### config.mk
export PLATFORM = asap7
export DESIGN_NAME = regfile_wb_arbiter
export DESIGN_NICKNAME = d
export VERILOG_FILES = /design/src/rtl/regfile_wb_arbiter.sv
export SDC_FILE = /design/constraint.sdc
export NUM_CORES = 1
export LEC_CHECK = 0
export ABC_AREA = 1
export BUFFER_PORTS_ARGS = -buffer_cell BUFx2_ASAP7_75t_R
export CAP_MARGIN = 20
export CORE_ASPECT_RATIO = 1.25
export CORE_UTILIZATION = 35
export CORNER = WC
export DETAILED_ROUTE_END_ITERATION = 10
export HOLD_SLACK_MARGIN = 12.0
export PLACE_DENSITY = 0.69
export RECOVER_POWER = 50
export SYNTH_ARGS = -nofsm -noshare
export SYNTH_HDL_FRONTEND = slang
export SYNTH_SLANG_ARGS = --single-unit
### constraint.sdc
# times in ps, capacitances in fF
create_clock -name clk -period 670 [get_ports clk]
set_input_delay 0 -clock clk [delete_from_list [all_inputs] [get_ports clk]]
set_output_delay 0 -clock clk [all_outputs]
set_load 2 [all_outputs]
### src/rtl/regfile_wb_arbiter.sv
// regfile_wb_arbiter: round-robin arbiter of ALU (A) and load (B) writebacks onto the regfile write port, with pending-register scoreboard
// Ports: clk, rst_n (async, active low); hold_wb blocks grants;
//   rsv_valid/rsv_addr reserve a destination;
//   a_*/b_* are valid/ready write sources;
//   RegWrite/WriteRegister/WriteData drive the regfile write port one cycle after a grant;
//   pending[r] = reg r awaits writeback.
module regfile_wb_arbiter #(
  parameter int DATA_W = 32,
  parameter int ADDR_W = 5
) (
  input  logic              clk,
  input  logic              rst_n,
  input  logic              hold_wb,
  input  logic              rsv_valid,
  input  logic [ADDR_W-1:0] rsv_addr,
  input  logic              a_valid,
  output logic              a_ready,
  input  logic [ADDR_W-1:0] a_addr,
  input  logic [DATA_W-1:0] a_data,
  input  logic              b_valid,
  output logic              b_ready,
  input  logic [ADDR_W-1:0] b_addr,
  input  logic [DATA_W-1:0] b_data,
  output logic              RegWrite,
  output logic [ADDR_W-1:0] WriteRegister,
  output logic [DATA_W-1:0] WriteData,
  output logic [2**ADDR_W-1:0] pending
);
  localparam int NREG = 2**ADDR_W;
  localparam logic [NREG-1:0] lsb = NREG'(1);
  logic last_b;
  logic gnt_a, gnt_b, g_write;
  logic [ADDR_W-1:0] g_addr;
  logic [DATA_W-1:0] g_data;
  logic [NREG-1:0] clr, set, pend_next;
  always_comb begin
    gnt_a = !hold_wb && a_valid && (!b_valid || last_b);
    gnt_b = !hold_wb && b_valid && (!a_valid || !last_b);
    g_addr = gnt_a ? a_addr : b_addr;
    g_data = gnt_a ? a_data : b_data;
    g_write = (gnt_a || gnt_b) && g_addr != '0;
    clr = g_write ? lsb << g_addr : '0;
    set = rsv_valid ? lsb << rsv_addr : '0;
    // set applied after clear so a same-cycle reservation survives; bit 0 never pends
    pend_next = ((pending & ~clr) | set) & ~lsb;
  end
  assign a_ready = gnt_a;
  assign b_ready = gnt_b;
  always_ff @(posedge clk or negedge rst_n) begin
    if (!rst_n) begin
      last_b <= 1'b1;
      RegWrite <= 1'b0;
      WriteRegister <= '0;
      WriteData <= '0;
      pending <= '0;
    end else begin
      RegWrite <= g_write;
      pending <= pend_next;
      if (gnt_a || gnt_b) last_b <= gnt_b;
      if (g_write) begin
        WriteRegister <= g_addr;
        WriteData <= g_data;
      end
    end
  end
  a_hold: assert property (@(posedge clk) disable iff (!rst_n)
    a_valid && !a_ready |=> a_valid && $stable(a_addr) && $stable(a_data));
  b_hold: assert property (@(posedge clk) disable iff (!rst_n)
    b_valid && !b_ready |=> b_valid && $stable(b_addr) && $stable(b_data));
endmodule

After elaboration in Yosys (flattened, before gate mapping)
Index checks and enable logic that the tools add are counted.

storage, ports and cells
  flip-flop bits (word level) = 70
  output and inout port bits = 72
  word-level logic and storage cells = 27
  input port bits = 85

operators by class
  mux-type cells = 4
  shift operators = 2
  reductions and logical operators = 13
  bitwise gates (word level) = 3

operators with widths
  kind                  number
  $mux 32               3
  $shl 1x5->32 const A  2
  $and 32x32->32        1
  $not 32->32           1
  $or 32x32->32         1
  $logic_and 1x1->1     5
  $mux 5                1
  $reduce_bool 5->1     1
  $logic_not 1->1       4
  $logic_or 1x1->1      3

Longest topological paths before layout
Gate-level depths: netlist of the first run.

  depth in word-level cells = 10
  gate-level depth with buffers = 11
  gate-level depth less buffers = 10

Worst setup path before layout of the first run
Ideal clock, no wire load.

  kind = register -> register
  from = register last_b
  to = register WriteData[28]
  arrival time = 493.4 ps
  required time = 631.1 ps
  buffers on the path = 2
  clock period less this slack = 532.4 ps
  stages on the path, launching flop included = 12
  path slack = 137.6 ps
  setup time = 38.9 ps
  cells stage by stage = DFFASRHQNx1 -> NAND2x2 -> INVx2 -> BUFx2 -> OAI21x1 -> NAND2x2 -> INVx1 -> NAND2x1 -> OAI21x1 -> BUFx2 -> NAND2x1 -> OAI21x1

on the way
  word-level cells in the longest chain between the ends = 5
  elaborated cells between the ends (all ways) = 10
  those cells by class = 2 x mux; 8 x reduce/logical

RTL lines
  what                                                          line    source
  from (decl)                                                   31      logic last_b;
  from (signal assigned)                                        59      if (gnt_a || gnt_b) last_b <= gnt_b;
  $logic_or 1x1->1 / $logic_not 1->1 (equally long branches)    37, 38
  $logic_and 1x1->1 / $logic_or 1x1->1 (equally long branches)  37, 38
  $mux 5 / $logic_and 1x1->1 (equally long branches)            39, 38
  $reduce_bool 5->1 / $logic_or 1x1->1 (equally long branches)  41      g_write = (gnt_a || gnt_b) && g_addr != '0;
  $logic_and 1x1->1                                             41
  to (signal assigned)                                          62      WriteData <= g_data;
  to (decl)                                                     26      output logic [DATA_W-1:0] WriteData,

Parallel ways exist; a longest one is shown, timed or not.
A chain may end at the register's enable or synchronous reset.

Worst setup path after layout of the first run
  from = register last_b
  to = register WriteData[14]

Same word-level chain as after synthesis.

==> results.json, run 1 <==
{
  "cts_tree": "done",
  "status": "finished clean",
  "layout_setup_ws_ps": 29.87,
  "max-clock-path-buffers": 2,
  "clockRootBuffer": "BUFx4",
  "drtIter0Drc": 179,
  "syn_area_um2": 63.35,
  "synth_comb_area_leader": "simple AND/OR/NAND/NOR gates",
  "grt_pass1_wl_mm": 2.737,
  "crit_chain": "NAND2x2, INVx2, NOR2x2, NAND2x1, NAND2x2, NAND2x1, OAI21x1, BUFx4, NAND2x1, OAI21x1, BUFx2",
  "hp-start": "a_addr[4]",
  "cts.sinks": 70,
  "holdWs_ps": 15.58,
  "grt_pass1_vias": 5548,
  "dieWidth_um": 14.03,
  "cpMostUsedCell": "NAND2x1",
  "synth_xor_area_frac": 0,
  "synth_most_common_cell": "OAI21x1",
  "synthTopCellsByArea": "DFFASRHQNx1 (42%), OAI21x1 (19%), NAND2x1 (11%)",
  "fillCellCount": 885,
  "hold_depth": 6,
  "cpMaxStageDelayCell": "DFFASRHQNx1",
  "dieArea_um2": 239.1,
  "htreeDepth": 3,
  "worst-r2r-cell-count": 11,
  "grt_max_degree": 45,
  "regToRegSetupSlack_ps": 30,
  "slew_violations": 0,
  "initial_utilization": 0.3559,
  "powerDensity_nw_per_um2": 3659,
  "end_kind": "flop",
  "ys_warn_count": 1,
  "rows": 55,
  "max_cap_viol_count": 0,
  "wl_mm": 1.723,
  "vdd_drop_max_uv": 1155,
  "grt_setup_unrepaired": "yes",
  "max_stage_delay_ps": 114,
  "max_freq_mhz": 1562,
  "crit_required_ps": 733,
  "avgSynthCellArea_um2": 0.1301,
  "synthAdderAreaFrac": 0,
  "min_to": "WriteRegister[4]",
  "yosysSeqAreaShare": 0.4189,
  "synth-simple-area-share": 0.2709,
  "p_leak_uw": 0.8301,
  "via_per_inst": 5.960,
  "relSlewSlack": 0.01738,
  "cp_max_fo": 28,
  "min_period_ps": 640.1,
  "setup_viol": 0,
  "synthCells": 487,
  "drt-pass1-iter-count": 4,
  "async_reset_ff_frac": 1.000,
  "layout-drive-gt1-share": 0.4040,
  "drc": 0,
  "portBuffers": 155,
  "nets": 939,
  "cp-start-kind": "flop",
  "hold_path_class": "input pin to flop",
  "finalHoldViolations": 0,
  "clk_latency_ps": 91,
  "die_h_um": 17.04,
  "synth_top_cell_by_area": "DFFASRHQNx1",
  "ys.flop_type": "DFFASRHQNx1",
  "synth_commonest_cells": "OAI21x1 (105), INVx1 (89), NAND2x1 (83)",
  "hpwl_mm": 1.184,
  "arrival_ps": 703,
  "worstReg2RegStart": "last_b",
  "reg2reg_to": "WriteData[14]",
  "ys_ff_latch": 70,
  "path_class": "flop to flop",
  "gp_congestion": 0.5466,
  "fin_skew_ps": 5.038,
  "core-area_um2": 178.0,
  "wl_per_cell_um": 1.778,
  "post-place-ws_ps": 59.62,
  "area_growth_pct": 45.80,
  "final_antenna_net_count": 0,
  "diodes": 0,
  "cts_buffers": 9,
  "gr-total-overflow": 0,
  "post-route-period-util": 0.9554,
  "tightest_slew_ps": 314.4,
  "synth_top_area_frac": 0.4189,
  "clk_pin_slew_ps": 36,
  "vias": 5775,
  "track_usage": 0.09064,
  "synth.distinct_cells": 23,
  "io_pins": 157,
  "synth-compound-area-share": 0.2090
}
==> worst max-delay path, delay by kind of cell (launching register included) <==
family | cells | cell delay (ps)
AO/OA/AOI/OAI | 2 | 65
buffers and inverters | 3 | 178
flip-flops | 1 | 114
AND/OR/NAND/NOR | 6 | 239
==> metal layers <==
| layer | up-vias | track usage | routed length, um |
|---|---|---|---|
| M7 | - | 0 | 0 |
| M6 | 0 | 0 | 1 |
| M5 | 4 | 0.02948 | 67 |
| M4 | 77 | 0.03012 | 211 |
| M3 | 406 | 0.1862 | 826 |
| M2 | 3046 | 0.1971 | 617 |
| M1 | 2242 | - | - |
==> worst max-delay path by stage <==
stage	slack, ps	end	start
final	30	WriteData[14]	last_b
after global routing	-0.6	WriteData[14]	last_b
after CTS	28	WriteData[30]	last_b
after detailed placement	60	WriteData[22]	last_b
after global placement	68	WriteData[18]	last_b
after floorplan	138	WriteData[28]	last_b
==> what timing repair did <==
action / CTS / global route
hold buffers: 156 / 0
endpoints found under the hold margin: 110 / 0
setup endpoints to repair: 0 / 22
setup buffers: 0 / 0
==> sequential cells by signal, summed over array words and instances, names as in the netlist <==
signal	flops
WriteData	32
pending	31
WriteRegister	5
RegWrite	1
last_b	1
==> layout make-up <==
type                    instances  area [um2]  area share
multi-input cells             293       30.40      0.3291
flip-flops and latches         70       26.54      0.2873
repair buffers                318       23.27      0.2519
inverters                      91       4.010     0.04341
well taps                     110       3.208     0.03473
tie cells                      71       3.106     0.03362
clock buffers                  12       1.531     0.01657
clock inverters                 4      0.3062    0.003315
==> cell families after synthesis <==
family                 after synthesis
and+or+nand+nor                    177
DFF                                 70
AOI/OAI and AO/OA                  116
buffers and inverters              122
other                                2
==> report_power, final <==
part	total (uW)	internal, uW	switching, uW
Sequential	121	113	7.62
Combinational	146	62.0	83.3
Clock	70.9	35.5	35.4
Total	338	211	126
==> metrics by stage <==
stage	TNS [ps]	cells	total power (uW)	cell area, um2	utilization
final	0	969	338.0	92.36	0.5188
after CTS	0	969	340.0	92.42	0.5192
after detailed placement	0	797	250.6	79.14	0.4446
after global routing	-0.6379	969	352.7	92.36	0.5188
after floorplan	0	556	208.1	66.37	-
after global placement	0	797	250.1	79.14	0.4446
==> cells in the final DEF, fill, tap and decap left out, drive strengths merged <==
cell type	instances
AND3	7
AO21	10
NAND2	86
NOR3	3
INV	95
BUF	330
TIELO	1
DFFASRHQN	70
NOR2	7
OR4	4
TIEHI	70
OR5	20
OR2	4
NAND3	8
AND2	2
OAI21	105
OA211	1
OR3	36
Note: power is estimated with default switching activity, not from simulation.
==> run 2, diff against run 1 <==
==> constraint.sdc (replaced) <==
# times in ps, capacitances in fF
create_clock -name clk -period 670 [get_ports clk]
set_input_delay 67 -clock clk [delete_from_list [all_inputs] [get_ports clk]]
set_output_delay 67 -clock clk [all_outputs]
set_load 2 [all_outputs]
==> results.json, run 2 (synthesized netlist as in run 1, its figures left out) <==
{
  "grt_pass1_wl_mm": 2.476,
  "tightest_slew_ps": 321.5,
  "track_usage": 0.08181,
  "via_per_inst": 6.133,
  "wl_per_cell_um": 1.861,
  "post-route-period-util": 0.8877,
  "io_pins": 157,
  "gr-total-overflow": 0,
  "dieWidth_um": 14.03,
  "gp_congestion": 0.5591,
  "initial_utilization": 0.3559,
  "cts_tree": "done",
  "portBuffers": 155,
  "regToRegSetupSlack_ps": 75,
  "clk_pin_slew_ps": 34,
  "wl_mm": 1.576,
  "clk_latency_ps": 90,
  "top_regs": "WriteData: 32 flops, pending: 31 flops, WriteRegister: 5 flops",
  "violations": "max-slew violations",
  "crit_start": "last_b",
  "hpwl_mm": 1.197,
  "largest_reg_flops": 32,
  "worst-r2r-cell-count": 10,
  "drc": 0,
  "cp_max_fo": 20,
  "vdd_drop_max_uv": 1026,
  "drtIter0Drc": 151,
  "regMostFlops": "WriteData",
  "hold_depth": 4,
  "layout-drive-gt1-share": 0.3053,
  "path_class": "flop to flop",
  "tns_ps": 0,
  "relSlewSlack": -0.004558,
  "clockRootBuffer": "BUFx4",
  "cts_buffers": 9,
  "area_growth_pct": 32.11,
  "final_cell_mix": "BUFx2 (193), OAI21x1 (105), INVx1 (89)",
  "rows": 55,
  "finalHoldViolations": 0,
  "cts_setup_buffers": 0,
  "setup_viol": 0,
  "max-clock-path-buffers": 2,
  "grt_setup_unrepaired": "no",
  "grt_pass1_vias": 4900,
  "final_common_cell": "BUFx2",
  "holdWs_ps": 29.41,
  "htreeDepth": 3,
  "hp-start": "b_data[24]",
  "powerDensity_nw_per_um2": 3892,
  "nets": 817,
  "drt-pass1-iter-count": 4,
  "max_cap_viol_count": 0,
  "vias": 5195,
  "slew_violations": 23,
  "hold_path_class": "input pin to flop",
  "diodes": 0,
  "end_kind": "flop",
  "die_h_um": 17.04,
  "cp-start-kind": "flop",
  "worstReg2RegStart": "last_b",
  "arrival_ps": 653,
  "min_period_ps": 594.8,
  "fin_skew_ps": 4.704,
  "status": "complete, but fails checks",
  "dieArea_um2": 239.1,
  "max_freq_mhz": 1681,
  "p_leak_uw": 0.7147,
  "grt_max_degree": 48,
  "crit_required_ps": 728,
  "final_antenna_net_count": 0,
  "cts.sinks": 70,
  "cts.repair.resized": 0,
  "core-area_um2": 178.0
}
==> run 2: cell count changes in the layout (fill, tap and decap cells not counted), sizes merged <==
cell / previous run / this run
BUF: 330 / 211
INV: 95 / 92
==> run 2: final timing paths <==
check                                 to
max in group asynchronous     pending[4]
max                        WriteData[17]
min                        WriteData[24]
max reg2reg                WriteData[17]
min reg2reg                   pending[8]
min in group asynchronous   WriteData[7]
==> run 2: cell type report <==
class,count,area (um2)
clock buffer,15,1.954
clock inverter,1,0.07290
timing repair buffer,196,14.41
multi-input combinational,293,30.40
inverter,91,4.010
fill,960,94.33
sequential,70,26.54
tie,71,3.106
tap,110,3.208
==> run 2: report_power, final <==
part	internal [uW]	switching, uW	total, uW	leakage, uW
Sequential	113	7.29	121	0.169
Clock	42.9	32.8	75.7	0.0362
Combinational	49.8	78.9	129	0.509
Total	206	119	326	0.715
==> run 2: worst max-delay path, cell delays in order (launching register included) <==
cell and delay, ps:
DFFASRHQNx1 114, NAND2x2 56, INVx2 40, NOR2x2 31, NAND2x1 26, NAND2x2 50
NAND2x1 41, OAI21x1 60, BUFx3 88, NAND2x1 32, OAI21x1 17
==> run 2: layer usage <==
layer  global-route usage  vias up  routed length [um]
M7                      0        -                   0
M6                      0        0                   0
M5                0.02652        0                  53
M4                0.03046       62                 190
M3                 0.1617      335                 740
M2                 0.1828     2800                 591
M1                      -     1998                   -
==> run 2: repair_timing <==
action	in CTS	in global routing
endpoints found under the hold margin	40	0
setup endpoints to repair	0	0
hold buffers	33	0
==> run 2: through the flow <==
step	worst slack [ps]	std cells	util	total power, uW	area, um2
after floorplan	137.6	556	-	208.1	66.37
after global placement	82.97	798	0.4453	250.2	79.27
after detailed placement	75.22	798	0.4453	250.9	79.27
after CTS	72.54	847	0.4702	329.2	83.70
after global routing	45.55	847	0.4701	339.9	83.69
final	75.22	847	0.4701	325.7	83.69
==> run 3, diff against run 2 <==
--- a/config.mk
+++ b/config.mk
@@ -8,7 +8,6 @@
 export ABC_AREA = 1
 export BUFFER_PORTS_ARGS = -buffer_cell BUFx2_ASAP7_75t_R
 export CAP_MARGIN = 20
-export CORE_ASPECT_RATIO = 1.25
 export CORE_UTILIZATION = 35
 export CORNER = WC
 export DETAILED_ROUTE_END_ITERATION = 10
==> results.json, run 3 (synthesized netlist as in run 1, its figures left out) <==
{
  "grt_setup_unrepaired": "no",
  "max_stage_delay_ps": 116,
  "final_common_cell": "BUFx2",
  "clockRootBuffer": "BUFx4",
  "post-route-period-util": 0.9354,
  "stdcell_area_um2": 83.00,
  "path_class": "flop to flop",
  "powerDensity_nw_per_um2": 3863,
  "grt_use_m4": 0.02951,
  "die_h_um": 15.45,
  "dieWidth_um": 15.45,
  "max-clock-path-buffers": 2,
  "min_to": "WriteData[30]",
  "final_antenna_net_count": 0,
  "cts_buffers": 9,
  "max_cap_viol_count": 0,
  "cp_max_fo": 52,
  "crit_family": "simple AND/OR/NAND/NOR gates",
  "rows": 49,
  "hold_depth": 4,
  "hpwl_mm": 1.241,
  "grt_pass1_vias": 4931,
  "slew_violations": 52,
  "cp-start-kind": "flop",
  "largest_reg_flops": 32,
  "tns_ps": 0,
  "max_freq_mhz": 1596,
  "via_per_inst": 6.403,
  "final_cell_mix": "BUFx2 (191), OAI21x1 (105), INVx1 (89)",
  "vias": 5334,
  "grt_pass1_wl_mm": 2.508,
  "nets": 815,
  "status": "complete, but fails checks",
  "gp_congestion": 0.5716,
  "crit_required_ps": 727,
  "placed_cells": 784,
  "finalHoldViolations": 0,
  "top_regs": "WriteData: 32 flops, pending: 31 flops, WriteRegister: 5 flops",
  "setup_viol": 0,
  "finalPower_uw": 320.6,
  "grt_busiest_layer": "M2",
  "wl_per_cell_um": 1.938,
  "arrival_ps": 684,
  "portBuffers": 155,
  "cpMostUsedCell": "NAND2x1",
  "drtIter0Drc": 93,
  "grt_util_m2": 0.1873,
  "cts_tree": "done",
  "hold_path_class": "input pin to flop",
  "regToRegSetupSlack_ps": 43,
  "fin_skew_ps": 7.212,
  "wl_mm": 1.614,
  "track_usage": 0.08135,
  "end_kind": "flop",
  "clk_latency_ps": 93,
  "tightest_slew_ps": 367.6,
  "cts.repair.resized": 0,
  "area_growth_pct": 31.02,
  "io_pins": 157,
  "initial_utilization": 0.3576,
  "htreeDepth": 3,
  "vdd_drop_max_uv": 1122,
  "drc": 0,
  "final_cells": 833,
  "dpl_cell_area_um2": 78.79,
  "p_leak_uw": 0.7093,
  "min_period_ps": 626.7,
  "crit_chain": "NAND2x2, INVx2, NOR2x2, NAND2x1, NAND2x2, NAND2x1, OAI21x1, BUFx6f, NAND2x1, OAI21x1",
  "reg2reg_to": "WriteData[25]",
  "violations": "max-slew violations",
  "core-area_um2": 177.2,
  "cpMaxStageDelayCell": "DFFASRHQNx1",
  "grt_max_degree": 53,
  "cp_num_buf_inv": 2,
  "relSlewSlack": -0.1489,
  "hp-start": "b_data[30]",
  "fillCellCount": 940,
  "fin_util": 0.4685,
  "layout-drive-gt1-share": 0.3034,
  "worstReg2RegStart": "last_b",
  "gr-total-overflow": 0,
  "drt-pass1-iter-count": 4,
  "worst-r2r-cell-count": 10,
  "diodes": 0,
  "cts.sinks": 70,
  "dieArea_um2": 238.8,
  "grt_util_m3": 0.1588,
  "clk_pin_slew_ps": 37,
  "regMostFlops": "WriteData"
}
-- run 3: timing repair --
item	CTS	global route
endpoints found under the hold margin	32	3
hold buffers	32	1
setup buffers	0	0
-- run 3: final cells by class --
class,instances,area [um2],share of cell area
tap,98,2.858,0.03443
inverter,91,4.010,0.04830
clock inverter,4,0.3208,0.003864
sequential,70,26.54,0.3197
timing repair buffer,194,14.27,0.1720
tie,71,3.106,0.03741
multi-input combinational,293,30.40,0.3662
clock buffer,12,1.502,0.01809
-- run 3: worst max-delay path by stage --
stage / start / end / slack [ps] / depth (start not counted)
3_3_place_gp: last_b / WriteData[22] / 71 / 10
6_report: last_b / WriteData[25] / 43 / 10
4_1_cts: last_b / WriteData[25] / 50 / 10
3_5_place_dp: last_b / WriteData[25] / 57 / 10
2_1_floorplan: last_b / WriteData[28] / 138 / 11
5_1_grt: last_b / WriteData[8] / 18 / 10
-- run 3: through the flow --
stage,hold slack [ps],setup slack (ps)
6_report,29.47,43.26
5_1_grt,21.28,18.48
4_1_cts,13.13,50.19
3_5_place_dp,84.12,57.11
3_3_place_gp,82.30,71.21
2_1_floorplan,24.16,137.6
-- run 3: layer usage --
metal,wire length (um),vias to the layer above
M1,-,1994
M3,766,404
M5,57,0
M2,606,2870
M7,0,-
M4,184,66
M6,0,0
-- run 3: report_power, final --
part	switching [uW]	leakage (uW)	total, uW	internal [uW]
combinational	79.7	0.509	130	49.7
sequential	7.43	0.169	121	113
clock	35.1	0.0316	69.8	34.7
total	122	0.709	321	198
-- run 3: worst reg2reg max path: cells and delay by family (launching register included) --
| family | cells | stage delay, ps |
|---|---|---|
| buf+inv | 2 | 147 |
| simple gates | 6 | 272 |
| compound gates | 2 | 55 |
| flops | 1 | 116 |
